===== src/rtl/turfio_dout_mux_pkg.sv =====
`default_nettype none
// ============================================================================
// Module   : turfio_dout_pkg
// Purpose  : Shared constants and types for the TURFIO output-lane mux:
//            default training/idle bytes, arbiter state encoding and a small
//            counter-width helper.
// Revision : 1.0 - initial release
// ============================================================================
package turfio_dout_pkg;

    // Byte sent on every lane while the link is being trained.
    localparam logic [7:0] c_train_value = 8'h6A;
    // Byte sent when no source has a byte ready.
    localparam logic [7:0] c_idle_value  = 8'h00;

    // Packet arbiter states.
    typedef enum logic [1:0] {
        ST_IDLE     = 2'd0,
        ST_LOCK_DAT = 2'd1,
        ST_LOCK_REG = 2'd2
    } dout_state_t;

    // Width of a counter holding 0..n-1; never narrower than one bit so a
    // single-phase configuration still has a legal vector.
    function automatic int cnt_width(input int n);
        return (n > 1) ? $clog2(n) : 1;
    endfunction

endpackage
`default_nettype wire


===== src/rtl/turfio_dout_lane.sv =====
`default_nettype none
// ============================================================================
// Module   : turfio_dout_lane
// Purpose  : One output lane: an 8-bit load/shift register that sends its
//            byte LSB-first, BPC bits per cycle, with optional polarity
//            inversion. The lane output comes straight from a flop.
// Ports    : clk     - interface clock
//            rst_n   - asynchronous active-low reset
//            i_load  - load i_byte on this edge instead of shifting
//            i_byte  - byte to load
//            o_dout  - BPC-bit slice for the serializer (inverted if INV)
// Revision : 1.0 - initial release
// ============================================================================
module turfio_dout_lane
    import turfio_dout_pkg::*;
#(
    parameter int         BPC        = 4,
    parameter logic [7:0] IDLE_VALUE = c_idle_value,
    parameter logic       INV        = 1'b0
) (
    input  logic           clk,
    input  logic           rst_n,
    input  logic           i_load,
    input  logic [7:0]     i_byte,
    output logic [BPC-1:0] o_dout
);

    localparam logic [BPC-1:0] c_inv_bits = {BPC{INV}};

    logic [7:0]     r_shreg;
    logic [BPC-1:0] r_dout;
    logic [7:0]     w_shreg_next;

    always_comb begin
        w_shreg_next = i_load ? i_byte : (r_shreg >> BPC);
    end

    // The output flop is fed from the next shift-register value so the
    // serializer sees the new byte's first slice the cycle after the load.
    always_ff @(posedge clk or negedge rst_n) begin
        if (!rst_n) begin
            r_shreg <= IDLE_VALUE;
            r_dout  <= IDLE_VALUE[BPC-1:0] ^ c_inv_bits;
        end else begin
            r_shreg <= w_shreg_next;
            r_dout  <= w_shreg_next[BPC-1:0] ^ c_inv_bits;
        end
    end

    assign o_dout = r_dout;

endmodule
`default_nettype wire


===== src/rtl/turfio_dout_mux.sv =====
`default_nettype none
// ============================================================================
// Module   : turfio_dout_mux
// Purpose  : Packet-locked mux of an event-data stream and a register-response
//            stream onto NLANES byte lanes, serialized BPC bits per ifclk
//            cycle. Training overrides everything; idle bytes fill gaps.
// Ports    : ifclk_i       - interface clock (single domain)
//            ifclk_rstn_i  - asynchronous active-low reset
//            ifclk_sync_i  - one-cycle frame-start pulse, realigns byte phase
//            train_i       - force TRAIN_VALUE on all lanes
//            s_dat_*       - event-data AXI-stream slave (8*NLANES wide)
//            s_reg_*       - register-response AXI-stream slave
//            dout_o        - NLANES*BPC parallel word to the serializer
//            busy_o        - a packet is locked
//            src_o         - locked source: 0 = dat, 1 = reg
// Revision : 1.0 - initial release
// ============================================================================
module turfio_dout_mux
    import turfio_dout_pkg::*;
#(
    parameter int                NLANES      = 1,
    parameter int                BPC         = 4,
    parameter logic [7:0]        TRAIN_VALUE = c_train_value,
    parameter logic [7:0]        IDLE_VALUE  = c_idle_value,
    parameter logic [NLANES-1:0] INV_MASK    = {NLANES{1'b0}}
) (
    input  logic                    ifclk_i,
    input  logic                    ifclk_rstn_i,
    input  logic                    ifclk_sync_i,
    input  logic                    train_i,

    input  logic [8*NLANES-1:0]     s_dat_tdata,
    input  logic                    s_dat_tvalid,
    input  logic                    s_dat_tlast,
    output logic                    s_dat_tready,

    input  logic [8*NLANES-1:0]     s_reg_tdata,
    input  logic                    s_reg_tvalid,
    input  logic                    s_reg_tlast,
    output logic                    s_reg_tready,

    output logic [NLANES*BPC-1:0]   dout_o,
    output logic                    busy_o,
    output logic                    src_o
);

    // BPC must be 2, 4 or 8 so that a byte divides evenly into phases.
    localparam int              c_nph        = 8 / BPC;
    localparam int              c_pw         = cnt_width(c_nph);
    localparam logic [c_pw-1:0] c_last_phase = c_pw'(c_nph - 1);

    logic [c_pw-1:0] r_phase;
    logic            r_sync_q;
    logic            r_train_q;
    logic            r_live;
    dout_state_t     r_state;
    logic            r_busy;
    logic            r_src;

    logic                w_byte_end;
    logic                w_sync_hit;
    logic                w_slot_open;
    logic                w_acc_dat;
    logic                w_acc_reg;
    logic                w_lane_load;
    logic [8*NLANES-1:0] w_load_word;

    // ------------------------------------------------------------------
    // Byte phase, sync and training capture
    // ------------------------------------------------------------------
    assign w_byte_end = (r_phase == c_last_phase);
    // With one phase per byte there is nothing to realign, so sync is inert.
    assign w_sync_hit = (c_nph > 1) ? r_sync_q : 1'b0;
    // r_live keeps tready low on the first cycle out of reset; otherwise a
    // single-phase build would offer a slot while still held in reset.
    assign w_slot_open = w_byte_end && r_live && !w_sync_hit && !r_train_q;

    always_ff @(posedge ifclk_i or negedge ifclk_rstn_i) begin
        if (!ifclk_rstn_i) begin
            r_phase   <= '0;
            r_sync_q  <= 1'b0;
            r_train_q <= 1'b0;
            r_live    <= 1'b0;
        end else begin
            r_sync_q  <= ifclk_sync_i;
            r_train_q <= train_i;
            r_live    <= 1'b1;
            if (r_sync_q || w_byte_end) begin
                r_phase <= '0;
            end else begin
                r_phase <= r_phase + 1'b1;
            end
        end
    end

    // ------------------------------------------------------------------
    // Ready generation: at most one source is offered the slot
    // ------------------------------------------------------------------
    always_comb begin
        s_dat_tready = 1'b0;
        s_reg_tready = 1'b0;
        case (r_state)
            ST_IDLE: begin
                // Register responses win a fresh arbitration.
                s_reg_tready = w_slot_open;
                s_dat_tready = w_slot_open && !s_reg_tvalid;
            end
            ST_LOCK_DAT: s_dat_tready = w_slot_open;
            ST_LOCK_REG: s_reg_tready = w_slot_open;
            default: ;
        endcase
    end

    assign w_acc_dat = s_dat_tready && s_dat_tvalid;
    assign w_acc_reg = s_reg_tready && s_reg_tvalid;

    // ------------------------------------------------------------------
    // Byte selection for the lane registers
    // ------------------------------------------------------------------
    // A sync forces a reload so the partial byte in flight is replaced by
    // idle and the new frame starts on a clean byte boundary.
    assign w_lane_load = w_byte_end || w_sync_hit;

    always_comb begin
        w_load_word = {NLANES{IDLE_VALUE}};
        if (w_sync_hit) begin
            w_load_word = {NLANES{IDLE_VALUE}};
        end else if (r_train_q) begin
            w_load_word = {NLANES{TRAIN_VALUE}};
        end else if (w_acc_reg) begin
            w_load_word = s_reg_tdata;
        end else if (w_acc_dat) begin
            w_load_word = s_dat_tdata;
        end
    end

    // ------------------------------------------------------------------
    // Packet arbiter
    // ------------------------------------------------------------------
    always_ff @(posedge ifclk_i or negedge ifclk_rstn_i) begin
        if (!ifclk_rstn_i) begin
            r_state <= ST_IDLE;
            r_busy  <= 1'b0;
            r_src   <= 1'b0;
        end else begin
            case (r_state)
                ST_IDLE: begin
                    // A single-beat packet never needs a lock.
                    if (w_acc_reg && !s_reg_tlast) begin
                        r_state <= ST_LOCK_REG;
                        r_busy  <= 1'b1;
                        r_src   <= 1'b1;
                    end else if (w_acc_dat && !s_dat_tlast) begin
                        r_state <= ST_LOCK_DAT;
                        r_busy  <= 1'b1;
                        r_src   <= 1'b0;
                    end
                end
                ST_LOCK_DAT: begin
                    if (w_acc_dat && s_dat_tlast) begin
                        r_state <= ST_IDLE;
                        r_busy  <= 1'b0;
                        r_src   <= 1'b0;
                    end
                end
                ST_LOCK_REG: begin
                    if (w_acc_reg && s_reg_tlast) begin
                        r_state <= ST_IDLE;
                        r_busy  <= 1'b0;
                        r_src   <= 1'b0;
                    end
                end
                default: begin
                    r_state <= ST_IDLE;
                    r_busy  <= 1'b0;
                    r_src   <= 1'b0;
                end
            endcase
        end
    end

    assign busy_o = r_busy;
    assign src_o  = r_src;

    // ------------------------------------------------------------------
    // Output lanes
    // ------------------------------------------------------------------
    for (genvar k = 0; k < NLANES; k++) begin : g_lane
        turfio_dout_lane #(
            .BPC        (BPC),
            .IDLE_VALUE (IDLE_VALUE),
            .INV        (INV_MASK[k])
        ) u_lane (
            .clk    (ifclk_i),
            .rst_n  (ifclk_rstn_i),
            .i_load (w_lane_load),
            .i_byte (w_load_word[8*k +: 8]),
            .o_dout (dout_o[BPC*k +: BPC])
        );
    end

endmodule
`default_nettype wire


===== config.mk =====
export PLATFORM = asap7
export DESIGN_NAME = turfio_dout_mux
export DESIGN_NICKNAME = d
export VERILOG_FILES = /design/src/rtl/turfio_dout_mux_pkg.sv /design/src/rtl/turfio_dout_lane.sv /design/src/rtl/turfio_dout_mux.sv
export SDC_FILE = /design/constraint.sdc
export NUM_CORES = 1
export LEC_CHECK = 0
export ABC_CLOCK_PERIOD_IN_PS = 210
export BUFFER_PORTS_ARGS = -buffer_cell BUFx2_ASAP7_75t_R
export CELL_PAD_IN_SITES_DETAIL_PLACEMENT = 1
export CELL_PAD_IN_SITES_GLOBAL_PLACEMENT = 1
export CORE_MARGIN = 1.5
export CORE_UTILIZATION = 37
export CORNER = BC
export DETAILED_ROUTE_END_ITERATION = 7
export GPL_TIMING_DRIVEN = 0
export PLACE_DENSITY = 0.82
export SYNTH_ARGS = -nofsm -noshare
export SYNTH_HDL_FRONTEND = slang
export SYNTH_SLANG_ARGS = --single-unit
export TNS_END_PERCENT = 30

===== constraint.sdc =====
# times in ps, capacitances in fF
create_clock -name ifclk_i -period 210 [get_ports ifclk_i]
set_clock_uncertainty 15 [all_clocks]
set_input_delay 10.5 -clock ifclk_i [delete_from_list [all_inputs] [get_ports ifclk_i]]
set_output_delay 10.5 -clock ifclk_i [all_outputs]
set_load 10 [all_outputs]

# Word level (Yosys, flattened, before mapping)

Cells that the tools add are included.

Flip-flop bits (word level): 20
Input port bits: 24
Output and inout port bits: 8
Word-level logic and storage cells: 55

Add/sub/neg operators: 1
Equal/unequal tests: 5
Multiplexer cells: 21
Reduce and logical (&&, ||, !) cells: 19

Operator list:

| operator            | number |
|---|---|
| $mux 8              | 5 |
| $logic_and 1x1->1   | 10 |
| $mux 1              | 8 |
| $mux 2              | 4 |
| $pmux 1 s3          | 2 |
| $pmux 2 s3          | 1 |
| $logic_not 1->1     | 5 |
| $ne 2x2->1 const B  | 2 |
| $ne 3x3->1 const B  | 1 |
| $reduce_and 3->1    | 1 |
| $eq 2x1->1 const B  | 1 |
| $eq 2x2->1 const B  | 1 |
| $logic_not 2->1     | 1 |
| $pmux 1 s2          | 1 |
| $reduce_or 2->1     | 1 |
| $add 1x1->1 const B | 1 |
| $logic_or 1x1->1    | 1 |

# Depth between registers and ports, before layout

Gate-level depths: netlist of run 1.

Depth after elaboration: 11
Gate-level depth with buffers: 6
Gate-level depth less buffers: 5

# Hierarchy

Synthesis of run 1 repeated with hierarchy kept, for this count alone.

Cells, all modules: 83
Area total of the unflattened synthesis: 12.058 µm²

By module, submodules not included:

| module           | times used | cells an instance | area an instance (µm²) | sequential area each (µm²) |
|---|---|---|---|---|
| turfio_dout_mux  | 1          | 53                | 7.319                  | 2.654 |
| turfio_dout_lane | 1          | 30                | 4.738                  | 3.033 |

# Worst setup path after synthesis of run 1

Ideal clock, no wire load.

Path kind: register -> register
From: reg r_phase
To: reg g_lane[0].u_lane.r_shreg[5]
Library setup time: 14.8 ps
Data arrival time: 171.0 ps
Data required time: 180.2 ps
Path slack: 9.2 ps
Stages on the path, launching flop included: 7
Path buffers: 1
Period minus slack after synthesis: 200.8 ps
Cells stage by stage: DFFASRHQNx1 INVx3 AND4x2 AND4x1 BUFx6f AO221x1 AND3x2

Longest elaborated chain between the ends: 11
Elaborated cells on any way between the ends: 14
Those cells by class: mux: 7; reduce/logical: 7

Ends and longest elaborated chain:

| element                              | line                   | source |
|---|---|---|
| start: declaration                   | turfio_dout_mux.sv:52  | `logic [c_pw-1:0] r_phase;` |
| start signal: assignment             | turfio_dout_mux.sv:91  | `r_phase <= r_phase + 1'b1;` |
| $logic_and 1x1->1 (3 in series)      | turfio_dout_mux.sv:76  | `assign w_slot_open = w_byte_end && r_live && !w_sync_hit && !r_train_q;` |
| $logic_and 1x1->1                    | turfio_dout_mux.sv:106 | `s_dat_tready = w_slot_open && !s_reg_tvalid;` |
| $pmux 1 s2                           | turfio_dout_mux.sv:102 | `case (r_state)` |
| $logic_and 1x1->1                    | turfio_dout_mux.sv:114 | `assign w_acc_dat = s_dat_tready && s_dat_tvalid;` |
| $mux 8                               | turfio_dout_mux.sv:132 | `end else if (w_acc_dat) begin` |
| $mux 8                               | turfio_dout_mux.sv:130 | `end else if (w_acc_reg) begin` |
| $mux 8                               | turfio_dout_mux.sv:128 | `end else if (r_train_q) begin` |
| $mux 8                               | turfio_dout_mux.sv:126 | `if (w_sync_hit) begin` |
| $mux 8 *                             | turfio_dout_lane.sv:35 | `w_shreg_next = i_load ? i_byte : (r_shreg >> BPC);` |
| net g_lane[0].u_lane.w_shreg_next[5] | turfio_dout_lane.sv:32 | `logic [7:0] w_shreg_next;` |
| end signal: assignment               | turfio_dout_lane.sv:45 | `r_shreg <= w_shreg_next;` |
| end: declaration                     | turfio_dout_lane.sv:30 | `logic [7:0] r_shreg;` |

Mark *: on every way through the listed nets, which the timed path passes. The rest lies on a longest branch.
A chain may end at the register's enable or synchronous reset.

# Worst setup path in the final report of run 1

Same ends and word-level chain as after synthesis.

==> results of run 1 <==
[cells in the mapped netlist (all sizes together)]
library cell / n / area [sq um]
AND2: 2 / 0.175
AND3: 5 / 0.467
AND4: 3 / 0.321
AO22: 3 / 0.394
AO221: 4 / 0.583
AO222: 2 / 0.350
AO32: 1 / 0.117
BUF: 6 / 0.510
DFFASRHQN: 15 / 5.69
INV: 16 / 0.729
NAND2: 4 / 0.350
OA211: 4 / 0.467
OAI22: 1 / 0.146
TIEHI: 1 / 0.0437
[what timing repair did]
| item | 4_1_cts | 5_1_grt |
|---|---|---|
| pin swaps | 2 | 1 |
| endpoints found under the setup margin | 3 | 2 |
| resized for setup | 1 | 1 |
| hold buffers | 35 | 0 |
| setup buffers | 1 | 4 |
| cloned | 0 | 1 |
| endpoints found under the hold margin | 26 | 0 |
[layer usage]
layer,global-route usage,vias up,share of wire
M1,-,393,-
M2,0.107,571,0.29
M3,0.133,78,0.53
M4,0.0210,26,0.096
M5,0.0311,0,0.077
M6,0,0,0
M7,0,-,0
[final timing paths]
| kind | start | slack, ps | cells after the start | endpoint |
|---|---|---|---|---|
| setup reg to reg | r_phase | 1 | 6 | g_lane[0].u_lane.r_shreg[5] |
| min in group asynchronous | ifclk_rstn_i | 1 | 4 | g_lane[0].u_lane.r_shreg[1] |
| max in group asynchronous | ifclk_rstn_i | 166 | 4 | g_lane[0].u_lane.r_shreg[7] |
| hold / removal | s_dat_tvalid | 1 | 4 | busy_o |
| setup / recovery | r_phase | 1 | 6 | g_lane[0].u_lane.r_shreg[5] |
| hold reg to reg | busy_o | 32 | 2 | busy_o |
[kinds of logic after synthesis]
group / share of synthesized area
buf+inv: 0.120
other cells: 0.00423
compound gates: 0.199
simple gates: 0.127
flops: 0.550
[tightest hold or removal path: cells and delay by family]
kind	cells	cell delay [ps]
AOI/OAI and AO/OA	2	20
buffers and inverters	1	11
and+or+nand+nor	1	21
[area by class of cell]
cell class	instances	area [sq um]
sequential	15	5.69
multi-input combinational	29	3.38
clock buffer	4	0.292
buffer	6	0.525
tie	16	0.700
fill	230	9.13
timing repair buffer	72	5.32
tap	38	1.11
inverter	16	0.729
[layout by cell type, fill, tap and decap left out]
cell | netlist | routed
AND2x2 | 2 | 2
AND3x1 | 3 | 3
AND3x2 | 2 | 2
AND4x1 | 2 | 1
AND4x2 | 1 | 2
AO221x1 | 4 | 4
AO222x2 | 2 | 2
AO22x1 | 3 | 3
AO32x1 | 1 | 1
BUFx2 | 5 | 75
BUFx3 | 0 | 6
BUFx6f | 1 | 1
DFFASRHQNx1 | 15 | 15
INVx1 | 15 | 15
INVx3 | 1 | 1
NAND2x1 | 4 | 4
OA211x2 | 4 | 4
OAI22x1 | 1 | 1
TIEHIx1 | 1 | 16
[power by group]
group / leakage [nW] / internal (mW) / switching (mW) / total (mW)
Sequential: 1.62 / 0.0884 / 0.00951 / 0.0979
Combinational: 6.63 / 0.0403 / 0.0585 / 0.0988
Clock: 0.174 / 0.0254 / 0.0359 / 0.0613
Total: 8.42 / 0.154 / 0.104 / 0.258
[flip-flops by register name, summed over array words and instances (netlist names)]
signal / count
busy_o: 1
g_lane.u_lane.r_shreg: 8
r_train_q: 1
r_phase: 1
r_state: 2
r_live: 1
r_sync_q: 1
==> impl_metrics.tcl, run 1 <==
set metrics [dict create \
    outcome "finished clean" \
    cts_buffers 3 \
    clkLatencyLatePin_ps 32 \
    portBuffers 31 \
    grt_pass1_wl_um 513 \
    cts_tree "done" \
    drt-total-wl_um 376 \
    post_dp_cell_area_sq_um 14.4 \
    post-route-util 0.660 \
    cp_cell_sequence "INVx3, AND4x2, AND4x2, BUFx6f, AO221x1, AND3x2" \
    start_util 0.385 \
    maxSlewHeadroom 0.839 \
    cts.clk_slew.worst_paths_ps 21 \
    cts_buffer_depth 2 \
    path_buf_inv 2 \
    grt_usage 0.0603 \
    rsz0062_at_grt "yes" \
    finalPower_uw 258 \
    cpMaxStageDelayCell "DFFASRHQNx1" \
    initialDrtViolationCount 56 \
    viasPerCell 5.45 \
    tns_ps 0 \
    worst_pin_slew_ps 51.5 \
    dpl.hpwl_um 184 \
    fp.coreArea_sq_um 26.9 \
    m2_length_um 108 \
    maxCapViolations 0 \
    crit_top_cell "AND4x2" \
    m3WireLength_um 201 \
    maxSlewViolCount 0 \
    die_height_um 8.29 \
    cp-end-kind "flop" \
    finalNonFillerCells 196 \
    grt_pass1_vias 1036 \
    start_kind "flop" \
    p_leak_nw 8.42 \
    cp_top_family "simple AND/OR/NAND/NOR gates" \
    die_width_um 8.29 \
    finalWorstSetupSlack_ps 1.13 \
    cts.root.buffer_cell "BUFx2" \
    synth_seq_area_share 0.550 \
    grt_max_degree 16 \
    syn_avg_cell_area_sq_um 0.154 \
    drive_above_1_share 0.601 \
    cts.sinks 15 \
    placementRows 19 \
    finalSetupViolations 0 \
    post-route-cell-area_sq_um 17.7 \
    whs_ps 0.950 \
    nNetsFinal 183 \
    yosysUniqueCellTypes 18 \
    worstPathMaxFanout 6 \
    synth_cells 67 \
    ir_drop_mv 4.91 \
    critical-path-max-stage-delay_ps 51 \
    gp_congestion 0.505 \
    crit_type "flop to flop" \
    grt_overflow 0 \
    cp_data_arrival_time_ps 214 \
    route.m4.wl_um 36 \
    dp_cells 151 \
    yosys_register_bits 15 \
    crit_required_ps 215 \
    powerDensity_nw_per_um2 14500 \
    hp-class "input port to flop" \
    antenna_left 0 \
    wire_per_inst_um 1.92 \
    vias 1068 \
    pre_cts_slack_ps -0.821 \
    ctsHtreeMaxLevel 1 \
    syn_to_final_growth_pct 71.7 \
    max_clock_freq_ghz 4.79 \
    finalHoldViolCount 0 \
    pin_count 32 \
    yosys_warnings 1 \
    dieArea_sq_um 68.6 \
    timing.final.crit_period_ps 209 \
    n_antenna_cell 0 \
    drcViolationCount 0 \
    finalCritPeriodShare 0.995 \
    dr.pass1.iters 4 \
    syn-cell-area_sq_um 10.3 \
]
No activity file was read; power rests on OpenSTA's default activity.
==> inputs of run 2 (changes only) <==
--- a/config.mk
+++ b/config.mk
@@ -7,14 +7,12 @@
 export LEC_CHECK = 0
 export ABC_CLOCK_PERIOD_IN_PS = 210
 export BUFFER_PORTS_ARGS = -buffer_cell BUFx2_ASAP7_75t_R
-export CELL_PAD_IN_SITES_DETAIL_PLACEMENT = 1
-export CELL_PAD_IN_SITES_GLOBAL_PLACEMENT = 1
 export CORE_MARGIN = 1.5
-export CORE_UTILIZATION = 37
+export CORE_UTILIZATION = 40
 export CORNER = BC
 export DETAILED_ROUTE_END_ITERATION = 7
 export GPL_TIMING_DRIVEN = 0
-export PLACE_DENSITY = 0.82
+export PLACE_DENSITY = 0.72
 export SYNTH_ARGS = -nofsm -noshare
 export SYNTH_HDL_FRONTEND = slang
 export SYNTH_SLANG_ARGS = --single-unit
==> run 2 against run 1 <==
- largest cell class is now flip-flops and latches
- fmax increased by 0.66%
- worst hold slack lost 0.90 ps
- non-clock buffer count decreased by 2
- register-to-register slack about the same
- final cell count decreased by 2.0%
- via count is 9.6% lower
- highest routed layer unchanged
- clock power decreased by 3.4%
==> impl_metrics.tcl, run 2 (synthesis gave the netlist of run 1 again) <==
set metrics [dict create \
    timing.final.crit_period_ps 207 \
    drt-total-wl_um 252 \
    dpl.hpwl_um 166 \
    dr.pass1.iters 2 \
    cts.sinks 15 \
    fill_cells 119 \
    crit_required_ps 213 \
    maxSlewHeadroom 0.854 \
    top_register "g_lane.u_lane.r_shreg" \
    dp_cells 149 \
    largest_reg_flops 8 \
    regArea_sq_um 5.69 \
    gp_congestion 0.479 \
    vias 966 \
    max_clock_freq_ghz 4.82 \
    dieArea_sq_um 65.3 \
    whs_ps 0.0485 \
    cp-end-kind "flop" \
    finalSetupViolations 0 \
    outcome "finished clean" \
    wire_per_inst_um 1.31 \
    rr_worst_depth 6 \
    antenna_left 0 \
    die_width_um 8.08 \
    n_antenna_cell 0 \
    nNetsFinal 181 \
    drcViolationCount 0 \
    drive_above_1_share 0.590 \
    internal_power_uw 153 \
    ctsHtreeMaxLevel 1 \
    clkLatencyLatePin_ps 32 \
    finalCritPeriodShare 0.988 \
    p_leak_nw 8.27 \
    finalNonFillerCells 192 \
    post-route-cell-area_sq_um 17.5 \
    maxCapViolations 0 \
    ir_drop_mv 5.45 \
    tns_ps 0 \
    start_util 0.424 \
    placementRows 18 \
    viasPerCell 5.03 \
    crit_type "flop to flop" \
    switchingPower_uw 98.1 \
    worstPathMaxFanout 10 \
    multiInputGateArea_sq_um 3.37 \
    grt_max_degree 16 \
    grt_overflow 0 \
    portBuffers 31 \
    r2r-end "g_lane[0].u_lane.r_shreg[5]" \
    hp-class "input port to async pin" \
    p_sw_frac 0.390 \
    fp.coreArea_sq_um 24.4 \
    reg.largest.list "g_lane.u_lane.r_shreg: 8 flops, r_state: 2 flops" \
    r2r-start "r_phase" \
    pin_count 32 \
    rrSetupSlack_ps 3 \
    post_dp_cell_area_sq_um 14.3 \
    cts.root.buffer_cell "BUFx2" \
    cts_buffer_depth 2 \
    worst_pin_slew_ps 46.7 \
    cts.clk_slew.worst_paths_ps 20 \
    finalHoldViolCount 0 \
    combinationalPowerShare 0.379 \
    cts_tree "done" \
    die_height_um 8.08 \
    final_common_cell "BUFx2" \
    grt_pass1_vias 991 \
    rsz0062_at_grt "no" \
    start_kind "flop" \
    maxSlewViolCount 0 \
    powerDensity_nw_per_um2 14400 \
    cp_data_arrival_time_ps 211 \
    grt_pass1_wl_um 420 \
    grt_usage 0.0498 \
    power_frac_seq 0.385 \
    initialDrtViolationCount 22 \
    pwr-share-clk 0.236 \
    layout_common_cells "BUFx2, TIEHIx1, INVx1, DFFASRHQNx1" \
    cts_buffers 3 \
    syn_to_final_growth_pct 69.3 \
]
==> run 2: power groups by stage <==
stage | Clock (mW) | Sequential [mW] | Combinational, mW
global route | 0.0619 | 0.0976 | 0.0990
detailed placement | 0 | 0.0992 | 0.0803
floorplan | 0 | 0.0982 | 0.0562
global placement | 0 | 0.0992 | 0.0798
CTS | 0.0585 | 0.0969 | 0.0938
finish | 0.0592 | 0.0968 | 0.0953
==> run 2: metal layers <==
layer	routed length, um	part of all wire	vias to the layer above	global-route usage
M7	0	0	-	0
M6	0	0	0	0
M5	23	0.091	0	0.0365
M4	24	0.095	20	0.0180
M3	125	0.50	58	0.103
M2	78	0.31	499	0.0863
M1	-	-	389	-
==> run 2: metrics by stage <==
step	total power, mW	util	worst slack, ps
floorplan	0.154	-	9.19
global placement	0.179	0.586	1.43
detailed placement	0.179	0.586	0.890
CTS	0.249	0.710	3.00
global route	0.259	0.717	0.744
finish	0.251	0.717	2.50
==> run 2: how the worst max path moves through the flow <==
stage                        from  depth (start not counted)                          end  slack [ps]
after global routing      r_phase                          6  g_lane[0].u_lane.r_shreg[5]         0.7
after detailed placement  r_phase                          6  g_lane[0].u_lane.r_shreg[6]         0.9
after floorplan           r_phase                          6  g_lane[0].u_lane.r_shreg[5]           9
final                     r_phase                          6  g_lane[0].u_lane.r_shreg[5]           3
after global placement    r_phase                          6  g_lane[0].u_lane.r_shreg[6]           1
after CTS                 r_phase                          6  g_lane[0].u_lane.r_shreg[5]           3
==> run 2: final cells by class <==
cell class / count / share of cell area
Tap cell: 36 / 0.0600
Clock buffer: 4 / 0.0167
Inverter: 16 / 0.0417
Multi-Input combinational cell: 29 / 0.193
Sequential cell: 15 / 0.325
Tie cell: 16 / 0.0400
Timing Repair Buffer: 70 / 0.294
Buffer: 6 / 0.0300
==> run 2: repair_timing <==
item | CTS | global route
gates resized for setup | 1 | 0
setup endpoints to repair | 2 | 3
setup buffers | 2 | 1
hold endpoints to repair | 26 | 1
pin swaps | 1 | 1
hold buffers | 35 | 1
==> run 2: critical path, stage by stage (launching register included) <==
cell	delay (ps)
DFFASRHQNx1	50
INVx3	11
AND4x2	30
AND4x1	28
BUFx6f	17
AO221x1	21
AND3x2	20
==> inputs of run 3 (changes only) <==
--- a/config.mk
+++ b/config.mk
@@ -7,11 +7,10 @@
 export LEC_CHECK = 0
 export ABC_CLOCK_PERIOD_IN_PS = 210
 export BUFFER_PORTS_ARGS = -buffer_cell BUFx2_ASAP7_75t_R
-export CORE_MARGIN = 1.5
+export CORE_MARGIN = 1
 export CORE_UTILIZATION = 40
 export CORNER = BC
 export DETAILED_ROUTE_END_ITERATION = 7
-export GPL_TIMING_DRIVEN = 0
 export PLACE_DENSITY = 0.72
 export SYNTH_ARGS = -nofsm -noshare
 export SYNTH_HDL_FRONTEND = slang
==> run 3 against run 2 <==
- utilization is 1.0 points higher
- sequential share of layout area is 0.45 points lower
- register-to-register slack better by 4 ps
- setup slack better by 3.6 ps
- global-route usage is 1.3 points higher
- cell area is 1.4% higher
- count of clock-buffer cells in the layout stayed put
- die area is 23% lower
- critical path depth is 1 lower
- worst hold slack better by 0.61 ps
- largest power group is now combinational cells
==> impl_metrics.tcl, run 3 (synthesis gave the netlist of run 1 again) <==
set metrics [dict create \
    hp-class "input port to flop" \
    finalSetupViolations 0 \
    grt_pass1_vias 979 \
    worstHoldStart "s_dat_tvalid" \
    cts_setup_buffers 0 \
    r2r-start "r_phase" \
    nNetsFinal 183 \
    power_frac_seq 0.339 \
    clkLatencyLatePin_ps 33 \
    drcViolationCount 0 \
    die_height_um 7.08 \
    cp_cell_sequence "INVx3, AND4x2, BUFx3, AND3x1, BUFx2" \
    tns_ps 0 \
    top_register "g_lane.u_lane.r_shreg" \
    gp_congestion 0.509 \
    rsz0062_at_grt "no" \
    start_kind "flop" \
    p_leak_nw 8.39 \
    viasPerCell 5.17 \
    cts.clk_slew.worst_paths_ps 20 \
    powerDensity_nw_per_um2 16000 \
    grt_overflow 0 \
    grt_usage 0.0631 \
    finalCritPeriodShare 0.971 \
    finalHoldViolCount 0 \
    ir_drop_mv 5.76 \
    n_antenna_cell 0 \
    rrSetupSlack_ps 6 \
    dieArea_sq_um 50.2 \
    maxSlewHeadroom 0.837 \
    switchingPower_uw 102 \
    maxCapViolations 0 \
    r2r-end "g_lane[0].u_lane.r_shreg[5]" \
    wire_per_inst_um 1.24 \
    critical-path-max-stage-delay_ps 50 \
    cp_data_arrival_time_ps 178 \
    fill_cells 138 \
    crit_type "flop to output port" \
    combinationalPowerShare 0.348 \
    maxSlewViolCount 0 \
    holdPathEnd "busy_o" \
    p_sw_frac 0.361 \
    worstPathMaxFanout 4 \
    start_util 0.424 \
    max_clock_freq_ghz 4.91 \
    rr_worst_depth 5 \
    cts_tree "done" \
    ctsHtreeMaxLevel 1 \
    min_path_cells 4 \
    drive_above_1_share 0.595 \
    cts_buffers 3 \
    pwr-share-clk 0.312 \
    crit_required_ps 185 \
    placementRows 18 \
    grt_max_degree 16 \
    die_width_um 7.08 \
    dpl.hpwl_um 162 \
    largest_reg_flops 8 \
    worst_pin_slew_ps 52.1 \
    layout_common_cells "BUFx2, TIEHIx1, INVx1, DFFASRHQNx1, BUFx3" \
    reg.largest.list "g_lane.u_lane.r_shreg: 8 flops, r_state: 2 flops" \
    portBuffers 31 \
    vias 1003 \
    whs_ps 0.656 \
    fp.coreArea_sq_um 24.4 \
    initialDrtViolationCount 21 \
    outcome "finished clean" \
    pin_count 32 \
    timing.final.crit_period_ps 204 \
    cts.repair.resized 0 \
    final_common_cell "BUFx2" \
    internal_power_uw 181 \
    grt_pass1_wl_um 399 \
    cp-end-kind "output port" \
    cts_buffer_depth 2 \
    drt-total-wl_um 241 \
    cpMaxStageDelayCell "DFFASRHQNx1" \
    cts.sinks 15 \
    cts.root.buffer_cell "BUFx2" \
    dr.pass1.iters 4 \
    antenna_left 0 \
    syn_to_final_growth_pct 71.7 \
]
## run 3: cell count changes in the layout (fill, tap and decap cells not counted), sizes merged
cell	previous run	this run
BUF	80	82
## run 3: what timing repair did
action,in CTS,in global routing
hold endpoints to repair,27,3
endpoints found under the setup margin,0,0
hold buffers,39,3
## run 3: area by class of cell
cell class,instances,area (sq um),area share
multi-input combinational,29,3.37,0.190
clock buffer,4,0.452,0.0255
timing repair buffer,78,5.76,0.325
sequential,15,5.69,0.320
tie,16,0.700,0.0394
inverter,16,0.729,0.0411
tap,36,1.05,0.0592
## run 3: per-stage QoR
stage | total power [mW] | std cells | worst slack [ps] | util | area, sq um
after floorplan | 0.154 | 82 | 9.19 | - | 11.0
final | 0.283 | 194 | 6.14 | 0.727 | 17.7
after detailed placement | 0.180 | 148 | 8.87 | 0.583 | 14.2
after CTS | 0.281 | 191 | 6.34 | 0.718 | 17.5
after global placement | 0.180 | 148 | 11.4 | 0.583 | 14.2
after global routing | 0.291 | 194 | 0.352 | 0.727 | 17.7
## run 3: worst max-delay path by stage
| stage | startpoint | to | slack [ps] | depth (start not counted) |
|---|---|---|---|---|
| 6_report | r_phase | s_dat_tready | 6 | 5 |
| 5_1_grt | r_phase | s_dat_tready | 0.4 | 5 |
| 4_1_cts | r_phase | g_lane[0].u_lane.r_shreg[5] | 6 | 5 |
| 3_5_place_dp | r_phase | g_lane[0].u_lane.r_shreg[5] | 9 | 5 |
| 3_3_place_gp | r_phase | g_lane[0].u_lane.r_shreg[6] | 11 | 5 |
| 2_1_floorplan | r_phase | g_lane[0].u_lane.r_shreg[5] | 9 | 6 |
## run 3: metal layers
layer	global-route usage	part of all wire	wire, um	vias up
M7	0	0	0	-
M6	0	0	0	0
M5	0.0324	0.071	17	0
M4	0.0326	0.10	24	23
M3	0.132	0.53	127	62
M2	0.112	0.29	71	525
M1	-	-	-	393
## run 3: power by group through the flow
stage | clock network, mW | logic, mW | registers, mW
global route | 0.0923 | 0.102 | 0.0969
finish | 0.0885 | 0.0985 | 0.0961
CTS | 0.0886 | 0.0967 | 0.0961
global placement | 0 | 0.0818 | 0.0984
detailed placement | 0 | 0.0820 | 0.0984
floorplan | 0 | 0.0562 | 0.0982
## run 3: worst max-delay path, delay by kind of cell (launching register included)
kind | cells | cell delay (ps)
DFF | 1 | 50
buffers and inverters | 3 | 50
and+or+nand+nor | 2 | 45
